This run uses the ASAP7 PDK with modified .lib files. The gates' delay, capacitance and power values were changed, so the results differ from those of the original ASAP7. The other PDK files (.lef, .gds, wire RC) are unchanged.

### src/rtl/scc_pkg.sv
// Shared SCC core types and defaults: IF/ID bundle, error-flag bit positions,
// fetch defaults and a saturating counter helper.
package scc_pkg;

    localparam logic [31:0] SCC_RESET_PC    = 32'h0000_0000;
    localparam logic [7:0]  SCC_HALT_OPCODE = 8'hFF;
    localparam int unsigned SCC_PC_STEP     = 4;

    localparam int ERR_MISALIGN = 0;
    localparam int ERR_PCWRAP   = 1;

    typedef struct packed {
        logic [31:0] instr;
        logic [31:0] pc;
        logic        valid;
    } ifid_t;

    function automatic logic [31:0] sat_inc32(input logic [31:0] v);
        return (&v) ? v : v + 32'd1;
    endfunction

endpackage

### src/rtl/scc_fetch_ifid_if.sv
// Fetch-stage bus: pipeline control in, instruction memory, IF/ID view to decode.
// Perf counter signals exist only when SCC_FETCH_PERF_EN is defined.
interface scc_fetch_ifid_if;

    logic        clk_en;
    logic        stall;
    logic        flush;
    logic        redirect_en;
    logic [31:0] redirect_pc;
    logic [31:0] instruction_memory_a;
    logic        instruction_memory_en;
    logic [31:0] instruction_memory_v;
    logic [31:0] ifid_instr;
    logic [31:0] ifid_pc;
    logic        ifid_valid;
    logic        halt_f;
    logic [1:0]  err_bits;
`ifdef SCC_FETCH_PERF_EN
    logic [31:0] perf_fetch_cnt;
    logic [31:0] perf_stall_cnt;

    modport master (
        input  clk_en, stall, flush, redirect_en, redirect_pc, instruction_memory_v,
        output instruction_memory_a, instruction_memory_en,
        output ifid_instr, ifid_pc, ifid_valid, halt_f, err_bits,
        output perf_fetch_cnt, perf_stall_cnt
    );
    modport slave (
        output clk_en, stall, flush, redirect_en, redirect_pc, instruction_memory_v,
        input  instruction_memory_a, instruction_memory_en,
        input  ifid_instr, ifid_pc, ifid_valid, halt_f, err_bits,
        input  perf_fetch_cnt, perf_stall_cnt
    );
`else
    modport master (
        input  clk_en, stall, flush, redirect_en, redirect_pc, instruction_memory_v,
        output instruction_memory_a, instruction_memory_en,
        output ifid_instr, ifid_pc, ifid_valid, halt_f, err_bits
    );
    modport slave (
        output clk_en, stall, flush, redirect_en, redirect_pc, instruction_memory_v,
        input  instruction_memory_a, instruction_memory_en,
        input  ifid_instr, ifid_pc, ifid_valid, halt_f, err_bits
    );
`endif

endinterface

### src/rtl/scc_pc_reg.sv
// Program counter with priority next-PC selection (halt > redirect > stall > advance)
// and sticky misaligned-redirect / PC-wrap error flags.
module scc_pc_reg
    import scc_pkg::*;
#(
    parameter logic [31:0] RESET_PC = SCC_RESET_PC,
    parameter int unsigned PC_STEP  = SCC_PC_STEP
) (
    input  logic        clk,
    input  logic        rst,
    input  logic        clk_en,
    input  logic        halted,
    input  logic        stall,
    input  logic        redirect_en,
    input  logic [31:0] redirect_pc,
    output logic [31:0] pc,
    output logic [1:0]  err_bits
);

    logic [31:0] pc_q, pc_d;
    logic [1:0]  err_q, err_d;
    logic [32:0] pc_inc;

    always_comb begin
        pc_inc = {1'b0, pc_q} + 33'(PC_STEP);
        pc_d   = pc_q;
        err_d  = err_q;
        if (clk_en && !halted) begin
            if (redirect_en) begin
                pc_d = {redirect_pc[31:2], 2'b00};
                if (|redirect_pc[1:0]) err_d[ERR_MISALIGN] = 1'b1;
            end else if (!stall) begin
                // Flush and normal fetch both advance; carry-out means the PC wrapped.
                pc_d = pc_inc[31:0];
                if (pc_inc[32]) err_d[ERR_PCWRAP] = 1'b1;
            end
        end
    end

    always_ff @(posedge clk) begin
        if (rst) begin
            pc_q  <= RESET_PC;
            err_q <= '0;
        end else begin
            pc_q  <= pc_d;
            err_q <= err_d;
        end
    end

    assign pc       = pc_q;
    assign err_bits = err_q;

endmodule

### src/rtl/scc_fetch_ifid.sv
// SCC instruction fetch stage and IF/ID register with stall/flush/redirect/halt.
// Optional perf counters are enabled with macro SCC_FETCH_PERF_EN.
module scc_fetch_ifid
    import scc_pkg::*;
#(
    parameter logic [31:0] RESET_PC    = SCC_RESET_PC,
    parameter logic [7:0]  HALT_OPCODE = SCC_HALT_OPCODE,
    parameter int unsigned PC_STEP     = SCC_PC_STEP
) (
    input  logic             clk,
    input  logic             rst,
    scc_fetch_ifid_if.master bus
);

    ifid_t       ifid_q, ifid_d;
    logic        halt_q, halt_d;
    logic        capture;
    logic [31:0] pc;
    logic [1:0]  err_bits;

    scc_pc_reg #(
        .RESET_PC (RESET_PC),
        .PC_STEP  (PC_STEP)
    ) u_pc_reg (
        .clk         (clk),
        .rst         (rst),
        .clk_en      (bus.clk_en),
        .halted      (halt_q),
        .stall       (bus.stall),
        .redirect_en (bus.redirect_en),
        .redirect_pc (bus.redirect_pc),
        .pc          (pc),
        .err_bits    (err_bits)
    );

    always_comb begin
        ifid_d  = ifid_q;
        halt_d  = halt_q;
        capture = 1'b0;
        if (bus.clk_en) begin
            if (halt_q || bus.redirect_en) begin
                // A HALT word arriving alongside a redirect is on the wrong path.
                ifid_d.valid = 1'b0;
            end else if (bus.stall) begin
                if (bus.flush) ifid_d.valid = 1'b0;
            end else if (bus.flush) begin
                ifid_d.valid = 1'b0;
            end else begin
                capture = 1'b1;
                ifid_d  = '{instr: bus.instruction_memory_v, pc: pc, valid: 1'b1};
                if (bus.instruction_memory_v[31:24] == HALT_OPCODE) halt_d = 1'b1;
            end
        end
    end

    always_ff @(posedge clk) begin
        if (rst) begin
            ifid_q <= '0;
            halt_q <= 1'b0;
        end else begin
            ifid_q <= ifid_d;
            halt_q <= halt_d;
        end
    end

    assign bus.instruction_memory_a  = pc;
    assign bus.instruction_memory_en = !halt_q;
    assign bus.ifid_instr            = ifid_q.instr;
    assign bus.ifid_pc               = ifid_q.pc;
    assign bus.ifid_valid            = ifid_q.valid;
    assign bus.halt_f                = halt_q;
    assign bus.err_bits              = err_bits;

`ifdef SCC_FETCH_PERF_EN
    logic [31:0] perf_fetch_cnt_q, perf_fetch_cnt_d;
    logic [31:0] perf_stall_cnt_q, perf_stall_cnt_d;

    always_comb begin
        perf_fetch_cnt_d = perf_fetch_cnt_q;
        perf_stall_cnt_d = perf_stall_cnt_q;
        if (capture) perf_fetch_cnt_d = sat_inc32(perf_fetch_cnt_q);
        if (bus.clk_en && bus.stall && !halt_q && !bus.redirect_en)
            perf_stall_cnt_d = sat_inc32(perf_stall_cnt_q);
    end

    always_ff @(posedge clk) begin
        if (rst) begin
            perf_fetch_cnt_q <= '0;
            perf_stall_cnt_q <= '0;
        end else begin
            perf_fetch_cnt_q <= perf_fetch_cnt_d;
            perf_stall_cnt_q <= perf_stall_cnt_d;
        end
    end

    assign bus.perf_fetch_cnt = perf_fetch_cnt_q;
    assign bus.perf_stall_cnt = perf_stall_cnt_q;
`endif

endmodule

### src/flat_wrapper.sv
// flat-port wrapper written by rule: the top's interface ports become plain ports
module scc_fetch_ifid_flat import scc_pkg::*;
#(
    parameter logic [31:0] RESET_PC    = SCC_RESET_PC,
    parameter logic [7:0]  HALT_OPCODE = SCC_HALT_OPCODE,
    parameter int unsigned PC_STEP     = SCC_PC_STEP
)
  (clk, rst, bus_clk_en, bus_stall, bus_flush, bus_redirect_en, bus_redirect_pc, bus_instruction_memory_v, bus_instruction_memory_a, bus_instruction_memory_en, bus_ifid_instr, bus_ifid_pc, bus_ifid_valid, bus_halt_f, bus_err_bits);
  scc_fetch_ifid_if bus_i ();
  input  logic clk;
  input  logic rst;
  input wire logic [$bits(bus_i.clk_en)-1:0] bus_clk_en;
  input wire logic [$bits(bus_i.stall)-1:0] bus_stall;
  input wire logic [$bits(bus_i.flush)-1:0] bus_flush;
  input wire logic [$bits(bus_i.redirect_en)-1:0] bus_redirect_en;
  input wire logic [$bits(bus_i.redirect_pc)-1:0] bus_redirect_pc;
  input wire logic [$bits(bus_i.instruction_memory_v)-1:0] bus_instruction_memory_v;
  output wire logic [$bits(bus_i.instruction_memory_a)-1:0] bus_instruction_memory_a;
  output wire logic [$bits(bus_i.instruction_memory_en)-1:0] bus_instruction_memory_en;
  output wire logic [$bits(bus_i.ifid_instr)-1:0] bus_ifid_instr;
  output wire logic [$bits(bus_i.ifid_pc)-1:0] bus_ifid_pc;
  output wire logic [$bits(bus_i.ifid_valid)-1:0] bus_ifid_valid;
  output wire logic [$bits(bus_i.halt_f)-1:0] bus_halt_f;
  output wire logic [$bits(bus_i.err_bits)-1:0] bus_err_bits;
  assign bus_i.clk_en = bus_clk_en;
  assign bus_i.stall = bus_stall;
  assign bus_i.flush = bus_flush;
  assign bus_i.redirect_en = bus_redirect_en;
  assign bus_i.redirect_pc = bus_redirect_pc;
  assign bus_i.instruction_memory_v = bus_instruction_memory_v;
  assign bus_instruction_memory_a = bus_i.instruction_memory_a;
  assign bus_instruction_memory_en = bus_i.instruction_memory_en;
  assign bus_ifid_instr = bus_i.ifid_instr;
  assign bus_ifid_pc = bus_i.ifid_pc;
  assign bus_ifid_valid = bus_i.ifid_valid;
  assign bus_halt_f = bus_i.halt_f;
  assign bus_err_bits = bus_i.err_bits;
  scc_fetch_ifid #(.RESET_PC(RESET_PC), .HALT_OPCODE(HALT_OPCODE), .PC_STEP(PC_STEP)) u_core (.clk(clk), .rst(rst), .bus(bus_i));
endmodule
### config.mk
export PLATFORM = asap7
export DESIGN_NAME = scc_fetch_ifid_flat
export DESIGN_NICKNAME = d
export VERILOG_FILES = /design/src/rtl/scc_pkg.sv /design/src/rtl/scc_fetch_ifid_if.sv /design/src/rtl/scc_pc_reg.sv /design/src/rtl/scc_fetch_ifid.sv /design/src/flat_wrapper.sv
export SDC_FILE = /design/constraint.sdc
export NUM_CORES = 1
export LEC_CHECK = 0
export ABC_CLOCK_PERIOD_IN_PS = 767
export BUFFER_PORTS_ARGS = -buffer_cell BUFx2_ASAP7_75t_R
export CORE_MARGIN = 1.5
export CORE_UTILIZATION = 30
export CORNER = WC
export DETAILED_ROUTE_END_ITERATION = 8
export GPL_ROUTABILITY_DRIVEN = 1
export GPL_TIMING_DRIVEN = 0
export PLACE_DENSITY = 0.63
export SLEW_MARGIN = 15
export SYNTH_ARGS = -nofsm -noshare
export SYNTH_HDL_FRONTEND = slang
export SYNTH_SLANG_ARGS = --single-unit
export WC_NLDM_LIB_FILES = /design/modified/asap7sc7p5t_AO_RVT_SS_nldm_211120.lib /design/modified/asap7sc7p5t_INVBUF_RVT_SS_nldm_220122.lib /design/modified/asap7sc7p5t_OA_RVT_SS_nldm_211120.lib /design/modified/asap7sc7p5t_SIMPLE_RVT_SS_nldm_211120.lib /design/modified/asap7sc7p5t_SEQ_RVT_SS_nldm_220123.lib
### constraint.sdc
# times in ps, capacitances in fF
create_clock -name clk -period 767 [get_ports clk]
set_input_delay 0 -clock clk [delete_from_list [all_inputs] [get_ports clk]]
set_output_delay 0 -clock clk [all_outputs]
set_load 5 [all_outputs]
### asap7_excerpts/config.mk
# Some lines of asap7/config.mk
# A value set with ?= is a default, which the design's own settings replace.
export DONT_USE_CELLS          = *x1p*_ASAP7* *xp*_ASAP7*
export DONT_USE_CELLS          += SDF* ICG*
export MIN_ROUTING_LAYER       ?= M2
export MIN_CLK_ROUTING_LAYER   ?= M4
export MAX_ROUTING_LAYER       ?= M7
### asap7_excerpts/tech.lef
# Some lines of asap7/lef/asap7_tech_1x_201209.lef
LAYER M1
  TYPE ROUTING ;
  DIRECTION VERTICAL ;
  PITCH 0.036 ;
  WIDTH 0.018 ;
END M1
LAYER M2
  TYPE ROUTING ;
  DIRECTION HORIZONTAL ;
  WIDTH 0.018 ;
  PITCH 0.045 0.036 ;
END M2
LAYER M3
  TYPE ROUTING ;
  DIRECTION VERTICAL ;
  PITCH 0.036 ;
  WIDTH 0.018 ;
END M3
LAYER M4
  TYPE ROUTING ;
  DIRECTION HORIZONTAL ;
  PITCH 0.048 ;
  WIDTH 0.024 ;
END M4
LAYER M5
  TYPE ROUTING ;
  DIRECTION VERTICAL ;
  PITCH 0.048 ;
  WIDTH 0.024 ;
END M5
LAYER M6
  TYPE ROUTING ;
  DIRECTION HORIZONTAL ;
  PITCH 0.064 ;
  WIDTH 0.032 ;
END M6
LAYER M7
  TYPE ROUTING ;
  DIRECTION VERTICAL ;
  PITCH 0.064 ;
  WIDTH 0.032 ;
  TYPE ROUTING ;
  DIRECTION VERTICAL ;
END M7
# Some lines of asap7/lef/asap7sc7p5t_28_R_1x_220121a.lef
SITE asap7sc7p5t
  CLASS CORE ;
  SIZE 0.054 BY 0.270 ;
END asap7sc7p5t
### asap7_excerpts/setRC.tcl
# Some lines of asap7/setRC.tcl
# kohm/um and fF/um, for estimates until the routed wires are extracted.
set_layer_rc -layer M2 -resistance 4.62311E-02 -capacitance 1.84542E-01
set_layer_rc -layer M3 -resistance 3.63251E-02 -capacitance 1.53955E-01
set_layer_rc -layer M4 -resistance 2.03083E-02 -capacitance 1.89434E-01
set_layer_rc -layer M5 -resistance 1.93005E-02 -capacitance 1.71593E-01
set_layer_rc -layer M6 -resistance 1.18619E-02 -capacitance 1.76146E-01
set_layer_rc -layer M7 -resistance 1.25311E-02 -capacitance 1.47030E-01
set_wire_rc -signal -resistance 3.23151E-02 -capacitance 1.73323E-01
set_wire_rc -clock -resistance 5.13971E-02 -capacitance 1.44549E-01
### asap7_excerpts/modified/cells.lib
/* modified .lib (not the original values) */
/* Excerpt of the modified library that the flow read. It holds, for a selection of cell families,
   the type with the most total area after synthesis of the first run. It also covers part of the
   worst setup path after synthesis of the first run. Some of that path's arcs have their delay
   table, with only the index points near the path's slews and loads. Where several tables fit an
   arc's edges, the slowest sets its delay; tables that set no delay on this path are left out.
   Further tables are examples, with their first few index points only. All files have the units and
   conditions of the first. Everything else is left out. */
/* /design/modified/asap7sc7p5t_AO_RVT_SS_nldm_211120.lib (modified) */
library (asap7sc7p5t_AO_RVT_SS_nldm_211120) {
  delay_model : table_lookup;
  capacitive_load_unit (1,ff);
  leakage_power_unit : "1pW";
  time_unit : "1ps";
  voltage_unit : "1V";
  input_threshold_pct_fall : 50;
  input_threshold_pct_rise : 50;
  nom_voltage : 0.63;
  output_threshold_pct_fall : 50;
  output_threshold_pct_rise : 50;
  slew_lower_threshold_pct_fall : 10;
  slew_lower_threshold_pct_rise : 10;
  slew_upper_threshold_pct_fall : 90;
  slew_upper_threshold_pct_rise : 90;
  lu_table_template (delay_template_7x7_x1) {
    variable_1 : input_net_transition;
    variable_2 : total_output_net_capacitance;
  }
  cell (AO21x1_ASAP7_75t_R) {
    area : 0.08748;
    leakage_power () {
      value : 3063.49;
    }
    pin (Y) {
      direction : output;
      function : "(A1 * A2) + (B)";
    }
    pin (A1) {
      direction : input;
      capacitance : 0.529941;
    }
    pin (A2) {
      direction : input;
      capacitance : 0.5441;
    }
    pin (B) {
      direction : input;
      capacitance : 0.545015;
    }
  }
  cell (AOI21x1_ASAP7_75t_R) {
    area : 0.11664;
    pin (Y) {
      direction : output;
      function : "(!A1 * !B) + (!A2 * !B)";
      timing () {
        related_pin : "B";
        timing_sense : negative_unate;
        timing_type : combinational;
        when : "(A1 * !A2)";
        cell_rise (delay_template_7x7_x1) {
          index_1 ("20, 40, 80, 160");
          index_2 ("1.44, 2.88, 5.76");
          values ( \
            "35.0756, 48.5843, 75.2492", \
            "44.0178, 57.6898, 84.5422", \
            "56.1092, 74.2329, 103.25", \
            "71.0088, 95.4806, 134.139" \
          );
        }
      }
    }
    pin (A1) {
      direction : input;
      capacitance : 1.06033;
    }
    pin (A2) {
      direction : input;
      capacitance : 0.911913;
    }
    pin (B) {
      direction : input;
      capacitance : 1.09834;
    }
  }
}
/* /design/modified/asap7sc7p5t_INVBUF_RVT_SS_nldm_220122.lib (modified) */
library (asap7sc7p5t_INVBUF_RVT_SS_nldm_211120) {
  lu_table_template (delay_template_7x7_x1) {
    variable_1 : input_net_transition;
    variable_2 : total_output_net_capacitance;
  }
  power_lut_template (power_template_7x7_x1) {
    variable_1 : input_transition_time;
    variable_2 : total_output_net_capacitance;
  }
  cell (BUFx2_ASAP7_75t_R) {
    area : 0.0729;
    leakage_power () {
      value : 4827.9;
    }
    pin (Y) {
      direction : output;
      function : "A";
      timing () {
        related_pin : "A";
        timing_sense : positive_unate;
        timing_type : combinational;
        cell_rise (delay_template_7x7_x1) {
          index_1 ("20, 40, 80, 160");
          index_2 ("5.76, 11.52, 23.04");
          values ( \
            "56.4983, 80.0478, 126.669", \
            "65.1097, 88.5536, 135.187", \
            "78.2987, 101.908, 148.388", \
            "96.4992, 120.251, 166.721" \
          );
        }
      }
    }
    pin (A) {
      direction : input;
      capacitance : 0.58754;
    }
  }
  cell (INVx1_ASAP7_75t_R) {
    area : 0.04374;
    leakage_power () {
      value : 855.661;
    }
    pin (Y) {
      direction : output;
      function : "!A";
      timing () {
        related_pin : "A";
        timing_sense : negative_unate;
        timing_type : combinational;
        cell_rise (delay_template_7x7_x1) {
          index_1 ("5, 10");
          index_2 ("0.72, 1.44, 2.88");
          values ( \
            "18.2823, 26.9069, 43.9368", \
            "21.5381, 30.2222, 47.2716" \
          );
        }
      }
      internal_power () {
        related_pin : "A";
        rise_power (power_template_7x7_x1) {
          index_1 ("5, 10, 20");
          index_2 ("0.72, 1.44, 2.88");
          values ( \
            "0.116013, 0.117804, 0.119077", \
            "0.112696, 0.115249, 0.11675", \
            "0.108896, 0.110661, 0.112542" \
          );
        }
      }
    }
    pin (A) {
      direction : input;
      capacitance : 0.601917;
    }
  }
}
/* /design/modified/asap7sc7p5t_OA_RVT_SS_nldm_211120.lib (modified) */
library (asap7sc7p5t_OA_RVT_SS_nldm_211120) {
  lu_table_template (delay_template_7x7_x1) {
    variable_1 : input_net_transition;
    variable_2 : total_output_net_capacitance;
  }
  power_lut_template (power_template_7x7_x1) {
    variable_1 : input_transition_time;
    variable_2 : total_output_net_capacitance;
  }
  cell (OA211x2_ASAP7_75t_R) {
    area : 0.11664;
    leakage_power () {
      value : 2963.03;
    }
    pin (Y) {
      direction : output;
      function : "(A1 * B * C) + (A2 * B * C)";
      timing () {
        related_pin : "A2";
        timing_sense : positive_unate;
        timing_type : combinational;
        cell_rise (delay_template_7x7_x1) {
          index_1 ("20, 40, 80");
          index_2 ("1.44, 2.88");
          values ( \
            "66.0502, 76.345", \
            "76.0387, 86.306", \
            "92.7566, 103.245" \
          );
        }
      }
      internal_power () {
        related_pin : "C";
        when : "(!A1 * A2 * B)";
        rise_power (power_template_7x7_x1) {
          index_1 ("5, 10, 20");
          index_2 ("1.44, 2.88");
          values ( \
            "0.171603, 0.1761", \
            "0.170796, 0.175306", \
            "0.169375, 0.174243" \
          );
        }
      }
    }
    pin (A1) {
      direction : input;
      capacitance : 0.678777;
    }
    pin (A2) {
      direction : input;
      capacitance : 0.722105;
    }
    pin (B) {
      direction : input;
      capacitance : 0.547413;
    }
    pin (C) {
      direction : input;
      capacitance : 0.562734;
    }
  }
}
/* /design/modified/asap7sc7p5t_SIMPLE_RVT_SS_nldm_211120.lib (modified) */
library (asap7sc7p5t_SIMPLE_RVT_SS_nldm_211120) {
  lu_table_template (delay_template_7x7_x1) {
    variable_1 : input_net_transition;
    variable_2 : total_output_net_capacitance;
  }
  cell (AND3x1_ASAP7_75t_R) {
    area : 0.08748;
    leakage_power () {
      value : 1960.14;
    }
    pin (Y) {
      direction : output;
      function : "(A * B * C)";
      timing () {
        related_pin : "C";
        timing_sense : positive_unate;
        timing_type : combinational;
        cell_rise (delay_template_7x7_x1) {
          index_1 ("80, 160");
          index_2 ("0.72, 1.44");
          values ( \
            "72.9054, 82.2348", \
            "87.2704, 97.0363" \
          );
        }
      }
    }
    pin (A) {
      direction : input;
      capacitance : 0.823002;
    }
    pin (B) {
      direction : input;
      capacitance : 0.766699;
    }
    pin (C) {
      direction : input;
      capacitance : 0.765514;
    }
  }
  cell (NAND2x1_ASAP7_75t_R) {
    area : 0.08748;
    leakage_power () {
      value : 1703.23;
    }
    pin (Y) {
      direction : output;
      function : "(!A) + (!B)";
      timing () {
        related_pin : "A";
        timing_sense : negative_unate;
        timing_type : combinational;
        cell_fall (delay_template_7x7_x1) {
          index_1 ("160, 320");
          index_2 ("0.72, 1.44, 2.88");
          values ( \
            "32.0451, 40.6676, 54.0739", \
            "37.3834, 49.9516, 69.1935" \
          );
        }
      }
    }
    pin (A) {
      direction : input;
      capacitance : 1.16537;
    }
    pin (B) {
      direction : input;
      capacitance : 1.1648;
    }
  }
  cell (NOR2x1_ASAP7_75t_R) {
    area : 0.08748;
    leakage_power () {
      value : 3340.75;
    }
    pin (Y) {
      direction : output;
      function : "(!A * !B)";
      timing () {
        related_pin : "A";
        timing_sense : negative_unate;
        timing_type : combinational;
        cell_rise (delay_template_7x7_x1) {
          index_1 ("5, 10");
          index_2 ("0.72, 1.44");
          values ( \
            "16.3153, 21.7559", \
            "18.2249, 23.7058" \
          );
        }
      }
    }
    pin (A) {
      direction : input;
      capacitance : 1.08124;
    }
    pin (B) {
      direction : input;
      capacitance : 1.099;
    }
  }
  cell (OR2x2_ASAP7_75t_R) {
    area : 0.08748;
    leakage_power () {
      value : 4087.19;
    }
    pin (Y) {
      direction : output;
      function : "(A) + (B)";
      timing () {
        related_pin : "A";
        timing_sense : positive_unate;
        timing_type : combinational;
        cell_rise (delay_template_7x7_x1) {
          index_1 ("5, 10, 20");
          index_2 ("1.44, 2.88");
          values ( \
            "31.0105, 37.3183", \
            "33.2491, 39.5509", \
            "37.4907, 43.7763" \
          );
        }
      }
    }
    pin (A) {
      direction : input;
      capacitance : 0.55818;
    }
    pin (B) {
      direction : input;
      capacitance : 0.574449;
    }
  }
  cell (TIELOx1_ASAP7_75t_R) {
    area : 0.04374;
    leakage_power () {
      value : 3.27125;
    }
    pin (L) {
      direction : output;
      function : "0";
    }
  }
}
/* /design/modified/asap7sc7p5t_SEQ_RVT_SS_nldm_220123.lib (modified) */
library (asap7sc7p5t_SEQ_RVT_SS_nldm_220123) {
  lu_table_template (delay_template_7x7) {
    variable_1 : input_net_transition;
    variable_2 : total_output_net_capacitance;
  }
  power_lut_template (passive_power_template_7x1) {
    variable_1 : input_transition_time;
  }
  cell (DFFHQNx1_ASAP7_75t_R) {
    area : 0.2916;
    leakage_power () {
      value : 5572.38;
    }
    pin (QN) {
      direction : output;
      function : "IQN";
      timing () {
        related_pin : "CLK";
        timing_sense : non_unate;
        timing_type : rising_edge;
        cell_rise (delay_template_7x7) {
          index_1 ("5, 10, 20");
          index_2 ("2.88, 5.76, 11.52");
          values ( \
            "175.422, 217.011, 291.869", \
            "178.983, 220.565, 295.429", \
            "186.214, 227.813, 302.661" \
          );
        }
      }
    }
    pin (CLK) {
      direction : input;
      capacitance : 0.451104;
      internal_power () {
        when : "(!D * !QN)";
        fall_power (passive_power_template_7x1) {
          index_1 ("5, 10, 20");
          values ( \
            "0.645362, 0.642355, 0.636496" \
          );
        }
      }
    }
    pin (D) {
      direction : input;
      capacitance : 0.529973;
    }
    ff (IQN,IQNN) {
      clocked_on : "CLK";
      next_state : "!D";
    }
  }
}
(results with the modified .lib)
# After elaboration in Yosys (flattened, before gate mapping)
# Cells that the tools add are included.
[totals]
ff_bits = 100
in_bits = 70
word_cells = 31
[classes]
n_addsub = 1
eq_ne = 3
muxes = 6
bitwise_logic = 4
n_reduce_logical = 10
[op_table]
columns = ["op", "count"]
rows = [
  ["$mux 32", 2],
  ["$add 32x3->33 const B", 1],
  ["$eq 8x8->1 const B", 1],
  ["$reduce_and 4->1", 2],
  ["$reduce_and 5->1", 1],
  ["$mux 1", 4],
  ["$not 1->1", 4],
  ["$reduce_and 2->1", 2],
  ["$ne 3x1->1 const B", 1],
  ["$reduce_and 3->1", 1],
  ["$ne 2x1->1 const B", 1],
  ["$reduce_or 2->1", 1],
  ["$logic_and 1x1->1", 1],
  ["$logic_not 1->1", 1],
  ["$logic_or 1x1->1", 1],
]

# Logic depth before layout (Yosys ltp)
# Gate-level depths: netlist of the first run.
[logic_depth]
ltp_word = 3
mapped_depth = 8

# Hierarchy
# From an unflattened synthesis of the first run, not the netlist that was laid out.
[hier_totals]
cells_unflattened = 598
area_unflattened_um2 = 76.428
[modules_own_cells]
columns = ["mod", "instances", "cells_each", "area_per_inst_um2", "seq_area_each_um2"]
rows = [
  ["scc_fetch_ifid", 1, 316, 43.696, 19.246],
  ["scc_pc_reg", 1, 282, 32.732, 9.331],
]

# Least setup slack after synthesis of the first run
# OpenSTA, ideal clock, no wires.
[synth_path]
path_kind = "register to register"
from = "reg u_core.halt_q, in the netlist u_core.bus.halt_f"
to = "reg u_core.ifid_q (netlist bit u_core.bus.ifid_instr[10])"
setup_ps = 58.7
arrival_ps = 721.6
t_required_ps = 708.3
path_slack_ps = -13.3
path_stages_with_launch = 7
path_buffers = 2
period_less_slack_ps = 780.3
path_cell_list = "DFFHQNx1 > NAND2x1 > AOI21x1 > AND3x1 > BUFx2 > BUFx2 > OA211x2"
[synth_via]
elab_chain_len = 3
[synth_rtl]
columns = ["item", "line_no", "rtl"]
rows = [
  ["from (decl)", "scc_fetch_ifid.sv:16", "logic halt_q, halt_d;"],
  ["from (signal assigned)", "scc_fetch_ifid.sv:62", "halt_q <= halt_d;"],
  ["$logic_or 1x1->1", "scc_fetch_ifid.sv:41", "if (halt_q || bus.redirect_en) begin"],
  ["$not 1->1 (no source line)", "-", ""],
  ["$reduce_and 4->1 (no source line)", "-", ""],
  ["to (signal assigned)", "scc_fetch_ifid.sv:61", "ifid_q <= ifid_d;"],
  ["to (decl)", "scc_fetch_ifid.sv:15", "ifid_t ifid_q, ifid_d;"],
]
# No other way between the ends.
# A chain may end at the register's enable or synchronous reset.

# Worst setup path after layout of the first run
[layout_path]
from = "reg u_core.u_pc_reg.pc_q[3], in the netlist u_core.u_pc_reg.pc[3]"
to = "reg u_core.u_pc_reg.pc_q[24], in the netlist u_core.u_pc_reg.pc[24]"
[layout_via]
elab_chain_len = 3
[layout_rtl]
columns = ["item", "line_no", "rtl"]
rows = [
  ["from (decl)", "scc_pc_reg.sv:20", "logic [31:0] pc_q, pc_d;"],
  ["from (signal assigned)", "scc_pc_reg.sv:45", "pc_q <= pc_d;"],
  ["$add 32x3->33", "scc_pc_reg.sv:25", "pc_inc = {1'b0, pc_q} + 33'(PC_STEP);"],
  ["$mux 32", "scc_pc_reg.sv:32", "end else if (!stall) begin"],
  ["$mux 32", "scc_pc_reg.sv:29", "if (redirect_en) begin"],
]
# No other way between the ends. The select of a mux whose other input is x is not followed.

# Use of the excerpt's cells after synthesis of the first run
[synth_cell_usage]
columns = ["lib_cell", "count", "area_um2"]
rows = [
  ["DFFHQNx1", 96, 27.994],
  ["OA211x2", 69, 8.048],
  ["INVx1", 113, 4.943],
  ["NAND2x1", 42, 3.674],
  ["OR2x2", 39, 3.412],
  ["BUFx2", 46, 3.353],
  ["AO21x1", 31, 2.712],
  ["AOI21x1", 10, 1.166],
  ["AND3x1", 7, 0.612],
  ["NOR2x1", 6, 0.525],
  ["TIELOx1", 1, 0.044],
  ["other types (19)", 119, 13.268],
  ["all cells", 579, 69.751],
]

# Slew, load and delay along the worst setup path after synthesis of the first run
# OpenSTA, ideal clock, no wires.
[synth_launch]
path_kind = "register to register"
launch_clock_arrival_ps = 0.0
[synth_arcs]
columns = ["lib_cell", "pins", "edges", "in_slew_ps", "fanout", "load_cap_fF", "arc_delay_ps"]
rows = [
  ["DFFHQNx1", "CLK->QN", "rise->rise", 0.0, 5, 8.41, 247.9],
  ["NAND2x1", "A->Y", "rise->fall", 261.9, 3, 2.24, 56.1],
  ["AOI21x1", "B->Y", "fall->rise", 68.5, 6, 4.03, 80.9],
  ["AND3x1", "C->Y", "rise->rise", 111.5, 2, 1.18, 84.6],
  ["BUFx2", "A->Y", "rise->rise", 43.6, 10, 9.57, 81.8],
  ["BUFx2", "A->Y", "rise->rise", 92.2, 10, 7.22, 87.1],
  ["OA211x2", "A2->Y", "rise->rise", 73.0, 1, 0.53, 83.2],
]
[synth_capture]
arrival_ps = 721.6
t_required_ps = 708.3
path_slack_ps = -13.3

(results with the modified .lib)
==> results by group, run 1 <==
Floorplanning
  – Core area: around 230 µm²
  – Boundary pin count: ~170
  – Die Wd: ~18 µm
  – Initial Utilization: ~30%
  – Die Footprint: around 330 µm²
  – Row Count: 56
  – Die H: 18.2 µm

Finish
  – Post-route cell area: 96.2 µm²
  – Antenna cells: 0
  – NumNets Final: between 900 and 1000
  – Fill count: around 1300
  – Share of cells above drive strength 1: 55.7%
  – Final Util: around two fifths
  – Synthesis-to-layout area growth: 37.9%

Detailed routing
  – M4 WL: between 200 and 300 µm
  – Vias: 6526
  – Total Routed Length: between 2000 and 2500 µm
  – Wire length per cell: about 2.2 µm
  – Starting DRT DRC Count: around 80
  – M2 WL: just under 900 µm
  – M3 wire length: roughly 1000 µm
  – Drt first pass iters: 2
  – DR vias/cell: ~6.5
  – DRC errors left: 0
  – Final ANT Viol Nets: 0

Place
  – IO Port Bufs: approximately 170
  – DP Worst Slack: -16.0 ps
  – Detail Placement HPWL: around 1600 µm
  – Post-DP Area: between 80 and 90 µm²
  – Routability congestion estimate from global placement: 0.559

Flow run
  – Max cap viols: 0

STA
  – Final min period: approximately 760 ps
  – Final TNS setup: 0 ps
  – Endpoints failing hold: 0
  – Skew final: roughly 10 ps
  – Setup ws final: ~11 ps
  – Final period utilization: between 90% and 100%
  – Worst slew pin tran: about 190 ps
  – Endpoints failing setup: 0
  – Headroom to the max-slew limit: 40.6%
  – Max Fclk: 1320 MHz
  – Max Slew Vio Count: 0
  – Unrepaired setup endpoints after global routing: true

Worst setup path
  – Worst reg-to-reg path cell count: 7
  – CP max stage cell: DFFHQNx1
  – Top cell by count, worst path: OR4x1
  – Critical Path Start: u_core.u_pc_reg.pc[3]$_SDFFE_PP0P_
  – Critical Path Fanout Max: 10
  – CP Buf/Inv Count: 2
  – Worst r2r src: u_core.u_pc_reg.pc[3]$_SDFFE_PP0P_
  – Critical Path AT: between 800 and 900 ps
  – CP cell instances: OR5x1 > BUFx6f > OR4x1 > OR4x1 > OAI22x1 > AO32x1 > BUFx3
  – Startpoint Class: flop
  – CP Data Required Time: ~860 ps
  – Levels on crit path: 7
  – Crit. End Element: flop
  – Worst stage delay on the critical path: 223 ps
  – CP top delay family: simple AND/OR/NAND/NOR gates
  – WS Path Type: reg -> reg

Power
  – Clock power share: 21.9%
  – Psw: 0.0000818 W
  – Internal power: ~0.00024 W
  – Worst IR drop on VDD: ~0.0012 V
  – Leak: 2490 nW
  – Cell Pwr Density: between 3000 and 4000 mW/mm²
  – Switching Fraction: between 20% and 30%
  – Power consumption: 0.000327 W
  – Combinational group share of total power: roughly 23%
  – Register share of total power: a little under three fifths

Global route
  – GRT Util Overall: 7.76%
  – Vias in the first global route: about 5900
  – Largest net degree at the start of global routing: 16
  – First-pass GRT wire length: around 3300 µm
  – Grt ovf: 0

Yosys
  – Register area share after synthesis: between 40% and 50%
  – Synth Instances: roughly 580
  – Avg Cell Area, Syn: 0.120 µm²
  – Number of synthesis warnings: 1
  – Distinct cells, synth: 30
  – Synth top area share: 40.1%
  – Area leader, netlist: DFFHQNx1
  – Synth area leaders: DFFHQNx1 40%, OA211x2 12%, INVx1 7.1%
  – Seq cells post-synth: 96
  – Post-Syn Area: about 70 µm²

CTS
  – Clock-pin slew on the worst setup and hold paths: ~55 ps
  – TritonCTS Buffers: 9
  – Worst-Skew Late Latency: 130 ps
  – Clock root cell: BUFx4
  – CTS tree: built
  – # clock sinks: 96
  – H-tree levels: 3
  – CTS Buffer Depth: 2

Worst hold path
  – Cell depth of the worst hold path: 5
  – Worst min-delay path category: in -> reg
  – Min-delay src: bus_redirect_pc[10]

Outcome
  – Outcome: finished, final reports clean
-- metrics by stage --
stage	hold slack, ps	std cells
floorplan	25.2	582
global placement	71.4	860
detailed placement	72.6	860
CTS	0.0216	987
global route	0.145	1002
finish	3.95	1002
-- final timing paths --
check / to / slack, ps
max: u_core.u_pc_reg.pc[24]$_SDFFE_PP0P_ / 11
min reg2reg: u_core.u_pc_reg.err_bits[1]$_SDFFE_PP0P_ / 160
min: u_core.u_pc_reg.pc[10]$_SDFFE_PP0P_ / 4
max reg2reg: u_core.u_pc_reg.pc[24]$_SDFFE_PP0P_ / 11
-- power groups by stage --
stage / Combinational, W / Clock (W) / Sequential [W]
floorplan: 0.0000451 / 0 / 0.000188
global placement: 0.0000633 / 0 / 0.000189
detailed placement: 0.0000633 / 0 / 0.000189
CTS: 0.0000724 / 0.0000725 / 0.000182
global route: 0.0000765 / 0.0000765 / 0.000182
finish: 0.0000736 / 0.0000716 / 0.000182
-- cell usage after synthesis --
cell type,n
INVx1,113
DFFHQNx1,96
OA211x2,69
BUFx2,46
NAND2x1,42
OR2x2,39
AO21x1,31
OR4x1,20
OR3x1,18
OA21x2,16
AO32x1,12
AOI21x1,10
OAI21x1,10
AND3x1,7
OR5x1,7
AND2x2,6
AO221x1,6
NOR2x1,6
AO22x1,5
BUFx3,5
OAI22x1,3
AND4x1,2
AOI221x1,2
NOR3x1,2
BUFx6f,1
INVx2,1
OA221x2,1
OA31x2,1
OR4x2,1
TIELOx1,1
-- state kept, by name (all words and copies together), names as in the netlist --
| register | flops |
|---|---|
| u_core.u_pc_reg.pc | 30 |
| u_core.u_pc_reg.err_bits | 2 |
| u_core.bus.halt_f | 1 |
| u_core.bus.ifid_pc | 30 |
| u_core.bus.ifid_instr | 32 |
| u_core.bus.ifid_valid | 1 |
-- cell usage in the layout (no fill, tap or decap), types with 7 or more instances in the layout --
cell,synthesis,routed
NAND2x1,42,42
OA211x2,69,69
OR4x1,20,20
BUFx2,46,338
BUFx4,0,9
AOI21x1,10,10
AND3x1,7,7
OR5x1,7,7
INVx1,113,113
AO32x1,12,12
OR2x2,39,39
AO21x1,31,30
OAI21x1,10,10
OR3x1,18,18
DFFHQNx1,96,95
OA21x2,16,16
-- final cells by class --
type	count	area, µm²	share of cell area, %
timing repair buffer	293	21.4	22.2
clock inverter	4	0.335	0.349
multi-input combinational	316	32.8	34.1
inverter	114	5.00	5.20
tie	4	0.175	0.182
clock buffer	11	1.30	1.35
tap	112	3.27	3.40
sequential	96	28.0	29.1
buffer	52	3.94	4.09
-- routing by layer --
layer | track usage [%] | up-vias | share of wire (%)
M7 | 0 | - | 0
M6 | 0 | 0 | 0
M5 | 2.43 | 0 | 3.7
M4 | 2.85 | 84 | 11
M3 | 14.4 | 475 | 44
M2 | 18.3 | 3405 | 41
M1 | - | 2562 | -
-- timing repair --
item                                    4_1_cts  5_1_grt
setup buffers                                 5        5
endpoints found under the hold margin        63       10
resized for setup                             0        1
hold buffers                                107       10
endpoints found under the setup margin       26       24
-- kinds of logic after synthesis --
logic type	Yosys count	synth area share, %
buf+inv	166	12.8
compound gates	166	27.2
simple gates	150	19.8
flops	96	40.1
other cells	1	0.0627
-- tightest hold or removal path, stage by stage --
cell and delay, ps:
BUFx2 29, BUFx2 35, AO22x1 44, AO32x1 45, BUFx2 38
No activity file was read; power rests on OpenSTA's default activity.
==> run 2, diff against run 1 <==
==> constraint.sdc (replaced) <==
# times in ps, capacitances in fF
create_clock -name clk -period 767 [get_ports clk]
set_input_delay 230.1 -clock clk [delete_from_list [all_inputs] [get_ports clk]]
set_output_delay 230.1 -clock clk [all_outputs]
set_load 5 [all_outputs]
(results with the modified .lib)
==> results by group, run 2 (synthesized netlist as in run 1, its figures left out) <==
Worst setup path
  – Worst reg-to-reg path cell count: 7 (unchanged)
  – WS Path Type: reg -> out
  – Critical Path Fanout Max: 5 (-5)
  – Startpoint Class: flop
  – CP Data Required Time: 537 ps (-328 ps)
  – Worst r2r src: u_core.u_pc_reg.pc[11]$_SDFFE_PP0P_
  – Critical Path Start: u_core.u_pc_reg.pc[3]$_SDFFE_PP0P_
  – FF-to-FF End: u_core.u_pc_reg.pc[30]$_SDFFE_PP0P_
  – Critical Path End: bus_instruction_memory_a[3]
  – Critical Path AT: 526 ps (-327 ps)
  – FF-to-FF setup slack: 17 ps (+6 ps)
  – Crit. End Element: output pin

CTS
  – Worst-Skew Late Latency: 130 ps (about the same)
  – Clock root cell: BUFx4
  – CTS Buffer Depth: 2 (unchanged)
  – # clock sinks: 96 (unchanged)
  – TritonCTS Buffers: 9 (unchanged)
  – Clock-pin slew on the worst setup and hold paths: 56 ps (about the same)
  – H-tree levels: 3 (unchanged)
  – CTS tree: built

Place
  – Routability congestion estimate from global placement: 0.559 (unchanged)
  – DP Cell Count: 860 (unchanged)
  – Detail Placement HPWL: 1650 µm (unchanged)
  – IO Port Bufs: 166 (unchanged)
  – Post-DP Area: 85.3 µm² (unchanged)

Finish
  – Max reg flops: 32 (unchanged)
  – Share of cells above drive strength 1: 52.2% (-3.5 points)
  – Antenna cells: 0 (unchanged)
  – FF/Latch Area: 28.0 µm² (unchanged)
  – Most frequent cells in the layout: 236 x BUFx2, 101 x INVx1, 95 x DFFHQNx1, 69 x OA211x2, 42 x NAND2x1
  – Fill count: 1227 (-2.5%)
  – Multi-input gate area: 32.8 µm² (unchanged)
  – Synthesis-to-layout area growth: 29.0%
  – Final Util: 39.1% (-2.7 points)
  – NumNets Final: 865 (-9.5%)
  – Post-route cell area: 89.9 µm² (-6.5%)
  – Finished Layout Cells: 911 (-9.1%)
  – Commonest non-fill, non-tap cell in the layout: BUFx2

Worst hold path
  – Cell depth of the worst hold path: 3 (-2)
  – Worst min-delay path category: in -> reg

Global route
  – Vias in the first global route: 5524 (-7.1%)
  – First-pass GRT wire length: 3150 µm (-4.7%)
  – GRT Util Overall: 7.50% (-0.25 points)
  – Grt ovf: 0 (unchanged)
  – Largest net degree at the start of global routing: 16 (unchanged)

STA
  – Max Fclk: 1320 MHz (about the same)
  – Final min period: 757 ps (+0.609 ps)
  – Max Slew Vio Count: 0 (unchanged)
  – Endpoints failing hold: 0 (unchanged)
  – Worst slew pin tran: 177 ps (-13.7 ps)
  – Final period utilization: 98.6% (about the same)
  – Endpoints failing setup: 0 (unchanged)
  – Headroom to the max-slew limit: 44.8% (+4.3 points)
  – Unrepaired setup endpoints after global routing: true
  – Skew final: 9.98 ps (-0.390 ps)

Detailed routing
  – Starting DRT DRC Count: 76 (-3.8%)
  – Vias: 6128 (-6.1%)
  – Wire length per cell: 2.34 µm (+6.4%)
  – Max Used Layer: M5
  – Final ANT Viol Nets: 0 (unchanged)
  – DRC errors left: 0 (unchanged)
  – M2 WL: 869 µm (-2.7%)
  – M3 wire length: 915 µm (-6.3%)
  – Total Routed Length: 2130 µm (-3.3%)
  – Drt first pass iters: 4 (+2)
  – M4 WL: 252 µm (+0.40%)
  – DR vias/cell: 6.73 (+3.3%)

Floorplanning
  – Die Wd: 18.2 µm (unchanged)
  – Die Footprint: 333 µm² (unchanged)
  – Initial Utilization: 30.3% (unchanged)
  – Boundary pin count: 171 (unchanged)
  – Row Count: 56 (unchanged)
  – Die H: 18.2 µm (unchanged)
  – Core area: 230 µm² (unchanged)

Outcome
  – Outcome: finished, final reports clean

Flow run
  – Max cap viols: 0 (unchanged)

Power
  – Worst IR drop on VDD: 0.00106 V (-9.5%)
  – Cell Pwr Density: 3550 mW/mm² (+4.6%)
  – Leak: 2330 nW (-6.7%)
==> run 2: changes by cell type in the layout (fill, tap and decap cells not counted) <==
cell,previous run,this run
BUFx2,338,236
BUFx3,6,16
BUFx6f,1,2
INVx1,113,101
INVx2,1,13
==> run 2: final cells by class <==
class                      count  share of cell area, %
buffer                        52                   4.44
clock buffer                  11                   1.44
clock inverter                 4                  0.373
inverter                     114                   5.75
multi-input combinational    316                   36.5
sequential                    96                   31.1
tap                          112                   3.63
tie                            4                  0.195
timing repair buffer         202                   16.6
==> run 2: worst min-delay path by stage <==
| stage | slack, ps | start | end |
|---|---|---|---|
| detailed placement | 160 | u_core.u_pc_reg.err_bits[1]$_SDFFE_PP0P_ | u_core.u_pc_reg.err_bits[1]$_SDFFE_PP0P_ |
| global route | 136 | bus_redirect_pc[28] | u_core.u_pc_reg.pc[28]$_SDFFE_PP0P_ |
| finish | 146 | bus_redirect_pc[28] | u_core.u_pc_reg.pc[28]$_SDFFE_PP0P_ |
| CTS | 142 | bus_redirect_pc[28] | u_core.u_pc_reg.pc[28]$_SDFFE_PP0P_ |
| floorplan | 153 | u_core.u_pc_reg.err_bits[1]$_SDFFE_PP0P_ | u_core.u_pc_reg.err_bits[1]$_SDFFE_PP0P_ |
| global placement | 158 | u_core.u_pc_reg.err_bits[1]$_SDFFE_PP0P_ | u_core.u_pc_reg.err_bits[1]$_SDFFE_PP0P_ |
==> run 2: routing by layer <==
| layer | GRT usage [%] | vias up |
|---|---|---|
| M2 | 17.5 | 3221 |
| M7 | 0 | - |
| M1 | - | 2380 |
| M3 | 13.4 | 438 |
| M5 | 2.60 | 0 |
| M6 | 0 | 0 |
| M4 | 3.41 | 89 |
==> run 2: repair_timing <==
action / in CTS / in global routing
cloned: 0 / 0
endpoints found under the setup margin: 46 / 66
hold buffers: 0 / 0
resized for setup: 11 / 8
setup buffers: 21 / 15
pin swaps: 0 / 3
==> run 2: worst max-delay path, stage by stage, from the launching register on <==
cell and delay [ps]:
DFFHQNx1 220, INVx1 95, BUFx2 84
==> run 2: power breakdown <==
group | internal [W] | switching [W]
sequential | 0.000177 | 0.00000348
combinational | 0.0000309 | 0.0000349
clock | 0.0000300 | 0.0000415
total | 0.000237 | 0.0000799
==> run 2: metrics by stage <==
step | hold WS (ps) | setup TNS (ps) | worst slack, ps | total power (W)
after CTS | 142 | -9.76 | -9.76 | 0.000320
after detailed placement | 160 | -3638 | -72.0 | 0.000252
after floorplan | 153 | 0 | 7.08 | 0.000233
after global routing | 136 | -15.4 | -12.9 | 0.000328
final | 146 | 0 | 10.4 | 0.000320
after global placement | 158 | -3784 | -76.8 | 0.000252
==> run 3, diff against run 2 <==
--- a/config.mk
+++ b/config.mk
@@ -13,9 +13,11 @@
 export DETAILED_ROUTE_END_ITERATION = 8
 export GPL_ROUTABILITY_DRIVEN = 1
 export GPL_TIMING_DRIVEN = 0
-export PLACE_DENSITY = 0.63
+export PLACE_DENSITY = 0.62
 export SLEW_MARGIN = 15
 export SYNTH_ARGS = -nofsm -noshare
 export SYNTH_HDL_FRONTEND = slang
+export SYNTH_HIERARCHICAL = 1
+export SYNTH_MINIMUM_KEEP_SIZE = 0
 export SYNTH_SLANG_ARGS = --single-unit
 export WC_NLDM_LIB_FILES = /design/modified/asap7sc7p5t_AO_RVT_SS_nldm_211120.lib /design/modified/asap7sc7p5t_INVBUF_RVT_SS_nldm_220122.lib /design/modified/asap7sc7p5t_OA_RVT_SS_nldm_211120.lib /design/modified/asap7sc7p5t_SIMPLE_RVT_SS_nldm_211120.lib /design/modified/asap7sc7p5t_SEQ_RVT_SS_nldm_220123.lib
(results with the modified .lib)
==> results by group, run 3 <==
Outcome
  – Outcome: finished, final reports clean

Yosys
  – Number of synthesis warnings: 34 (+33)
  – Synth top area share: 37.4% (-2.7 points)
  – Post-Syn Area: 76.4 µm² (+9.6%)
  – Synth Instances: 598 (+3.3%)
  – Seq cells post-synth: 98 (+2.1%)
  – Cell with the most instances after synthesis: INVx1
  – Avg Cell Area, Syn: 0.128 µm² (+6.1%)
  – Area leader, netlist: DFFHQNx1
  – Synth cell count leaders: 108 x INVx1, 98 x DFFHQNx1, 73 x OA211x2, 72 x OR5x1, 40 x BUFx2
  – Synth area leaders: DFFHQNx1 37%, OA211x2 11%, OR5x1 11%
  – Top FF cell, synth: DFFHQNx1
  – Async SR Flop Fraction: 0% (unchanged)
  – Distinct cells, synth: 39 (+30%)
  – Register area share after synthesis: 37.4% (-2.7 points)

Worst setup path
  – Crit. End Element: flop
  – CP cell instances: OR5x1 > BUFx6f > OR3x2 > BUFx6f > OR5x1 > OAI21x1 > AO32x1 > BUFx3
  – CP max stage cell: DFFHQNx1
  – WS Path Type: reg -> reg
  – CP Data Required Time: 863 ps (+326 ps)
  – Critical Path Fanout Max: 5 (unchanged)
  – CP Buf/Inv Count: 3 (+1)
  – Critical Path AT: 847 ps (+320 ps)
  – Startpoint Class: flop
  – CP top delay family: simple AND/OR/NAND/NOR gates
  – Worst stage delay on the critical path: 214 ps (-6 ps)

Detailed routing
  – Drt first pass iters: 4 (unchanged)
  – DRC errors left: 0 (unchanged)
  – Vias: 6683 (+9.1%)
  – Starting DRT DRC Count: 226 (+200%)
  – Wire length per cell: 2.54 µm (+8.4%)
  – Final ANT Viol Nets: 0 (unchanged)
  – DR vias/cell: 7.17 (+6.6%)
  – Total Routed Length: 2360 µm (+11%)

Finish
  – Most frequent cells in the layout: 233 x BUFx2, 97 x DFFHQNx1, 96 x INVx1, 73 x OA211x2, 72 x OR5x1
  – NumNets Final: 881 (+1.8%)
  – FF/Latch Area: 28.6 µm² (+2.1%)
  – Share of cells above drive strength 1: 49.6% (-2.6 points)
  – Fill count: 1340 (+9.2%)
  – Antenna cells: 0 (unchanged)
  – Post-route cell area: 96.9 µm² (+7.7%)
  – Commonest non-fill, non-tap cell in the layout: BUFx2
  – Multi-input gate area: 35.4 µm² (+8.0%)
  – Synthesis-to-layout area growth: 26.8%
  – Final Util: 38.8% (-0.22 points)

CTS
  – CTS Buffer Depth: 2 (unchanged)
  – Clock root cell: BUFx4
  – # clock sinks: 98 (+2.1%)
  – Clock-pin slew on the worst setup and hold paths: 61 ps (+5 ps)
  – TritonCTS Buffers: 9 (unchanged)
  – Hold buffers post-CTS: 0 (unchanged)
  – Worst-Skew Late Latency: 134 ps (+4 ps)
  – H-tree levels: 3 (unchanged)
  – CTS tree: built

Floorplanning
  – Die H: 19.0 µm (+3.9%)
  – Initial Utilization: 30.6% (+0.34 points)
  – Die Footprint: 360 µm² (+8.0%)
  – Core area: 249 µm² (+8.3%)
  – Boundary pin count: 171 (unchanged)
  – Die Wd: 19.0 µm (+3.9%)
  – Row Count: 58 (+3.6%)

STA
  – Endpoints failing hold: 0 (unchanged)
  – Worst slew pin tran: 137 ps (-40.0 ps)
  – Final hold slack: 129 ps (-16.8 ps)
  – Max Slew Vio Count: 0 (unchanged)
  – Endpoints failing setup: 0 (unchanged)
  – Headroom to the max-slew limit: 57.3% (+12 points)
  – Skew final: 12.4 ps (+2.43 ps)
  – Final min period: 751 ps (-5.80 ps)
  – Max Fclk: 1330 MHz (+0.77%)
  – Final TNS setup: 0 ps (unchanged)
  – Final period utilization: 97.9% (-0.76 points)
  – Unrepaired setup endpoints after global routing: true

Global route
  – GRT Util Overall: 7.66% (+0.16 points)
  – Largest net degree at the start of global routing: 16 (unchanged)
  – Grt ovf: 0 (unchanged)
  – First-pass GRT wire length: 3460 µm (+9.8%)
  – Vias in the first global route: 6057 (+9.6%)

Power
  – Power consumption: 0.000324 W (+1.4%)
  – Worst IR drop on VDD: 0.00128 V (+21%)
  – Cell Pwr Density: 3340 mW/mm² (-5.9%)
  – Leak: 2620 nW (+13%)

Worst hold path
  – Worst min-delay path category: in -> reg

Place
  – IO Port Bufs: 168 (+1.2%)
  – Post-DP Area: 92.3 µm² (+8.3%)
  – Routability congestion estimate from global placement: 0.528 (-5.6%)
  – Detail Placement HPWL: 1810 µm (+9.7%)

Flow run
  – Max cap viols: 0 (unchanged)
==> run 3: cell types whose count changed after synthesis, sizes merged, moves of 5 or more <==
cell | before | now
BUF | 52 | 69
AOI211 | 0 | 5
OR5 | 7 | 72
AOI21 | 10 | 16
AO21 | 31 | 20
NAND2 | 42 | 13
OR2 | 39 | 5
==> run 3: kinds of logic (layout without fill, tap and decap cells) <==
family	after synthesis	count (layout)	share of synthesized area [%]
AO/OA/AOI/OAI	156	156	24.1
flip-flops	98	98	37.4
buffers and inverters	180	397	16.2
other	1	2	0.0572
AND/OR/NAND/NOR	163	163	22.2
==> run 3: stage by stage <==
stage,instances,setup slack (ps)
global route,932,-1.11
global placement,883,-100
finish,932,16.2
floorplan,599,-6.57
CTS,917,-16.0
detailed placement,883,-100
==> run 3: what timing repair did <==
action / in CTS / in global routing
setup endpoints to repair: 32 / 12
resized for setup: 14 / 3
setup buffers: 18 / 13
pin swaps: 1 / 2
cloned: 0 / 1
==> run 3: worst paths after layout <==
check / startpoint / end / slack, ps / cells after the start
min: rst / u_core/u_pc_reg/pc[28]$_SDFFE_PP0P_ / 129 / 2
min reg2reg: u_core/u_pc_reg/err_bits[1]$_SDFFE_PP0P_ / u_core/u_pc_reg/err_bits[1]$_SDFFE_PP0P_ / 159 / 1
max: u_core/u_pc_reg/pc[4]$_SDFFE_PP0P_ / u_core/u_pc_reg/pc[30]$_SDFFE_PP0P_ / 16 / 8
max reg2reg: u_core/u_pc_reg/pc[4]$_SDFFE_PP0P_ / u_core/u_pc_reg/pc[30]$_SDFFE_PP0P_ / 16 / 8
==> run 3: worst register-to-register path, stage by stage, from the launching register on <==
cell and delay, ps:
DFFHQNx1 214, OR5x1 108, BUFx6f 45, OR3x2 78, BUFx6f 51, OR5x1 94
OAI21x1 26, AO32x1 64, BUFx3 38
==> run 3: metal layers <==
layer	vias to the layer above	GRT usage, %	wire [µm]
M2	3500	17.2	940
M6	0	0	0
M3	455	14.6	1080
M7	-	0	0
M1	2615	-	-
M5	0	3.40	134
M4	113	2.30	204
==> run 3: power by group <==
part           switching (W)  internal [W]  leakage [nW]
Sequential        0.00000258      0.000178           455
Clock              0.0000416     0.0000344          72.9
Combinational      0.0000346     0.0000299          2100
Total              0.0000788      0.000243          2620
==> run 3: final cells by class <==
class	count	area share, %
Tap cell	116	3.49
Multi-Input combinational cell	319	36.6
Clock buffer	13	1.59
Buffer	68	7.78
Inverter	111	5.25
Sequential cell	98	29.5
Tie cell	2	0.0903
Clock inverter	3	0.256
Timing Repair Buffer	202	15.5
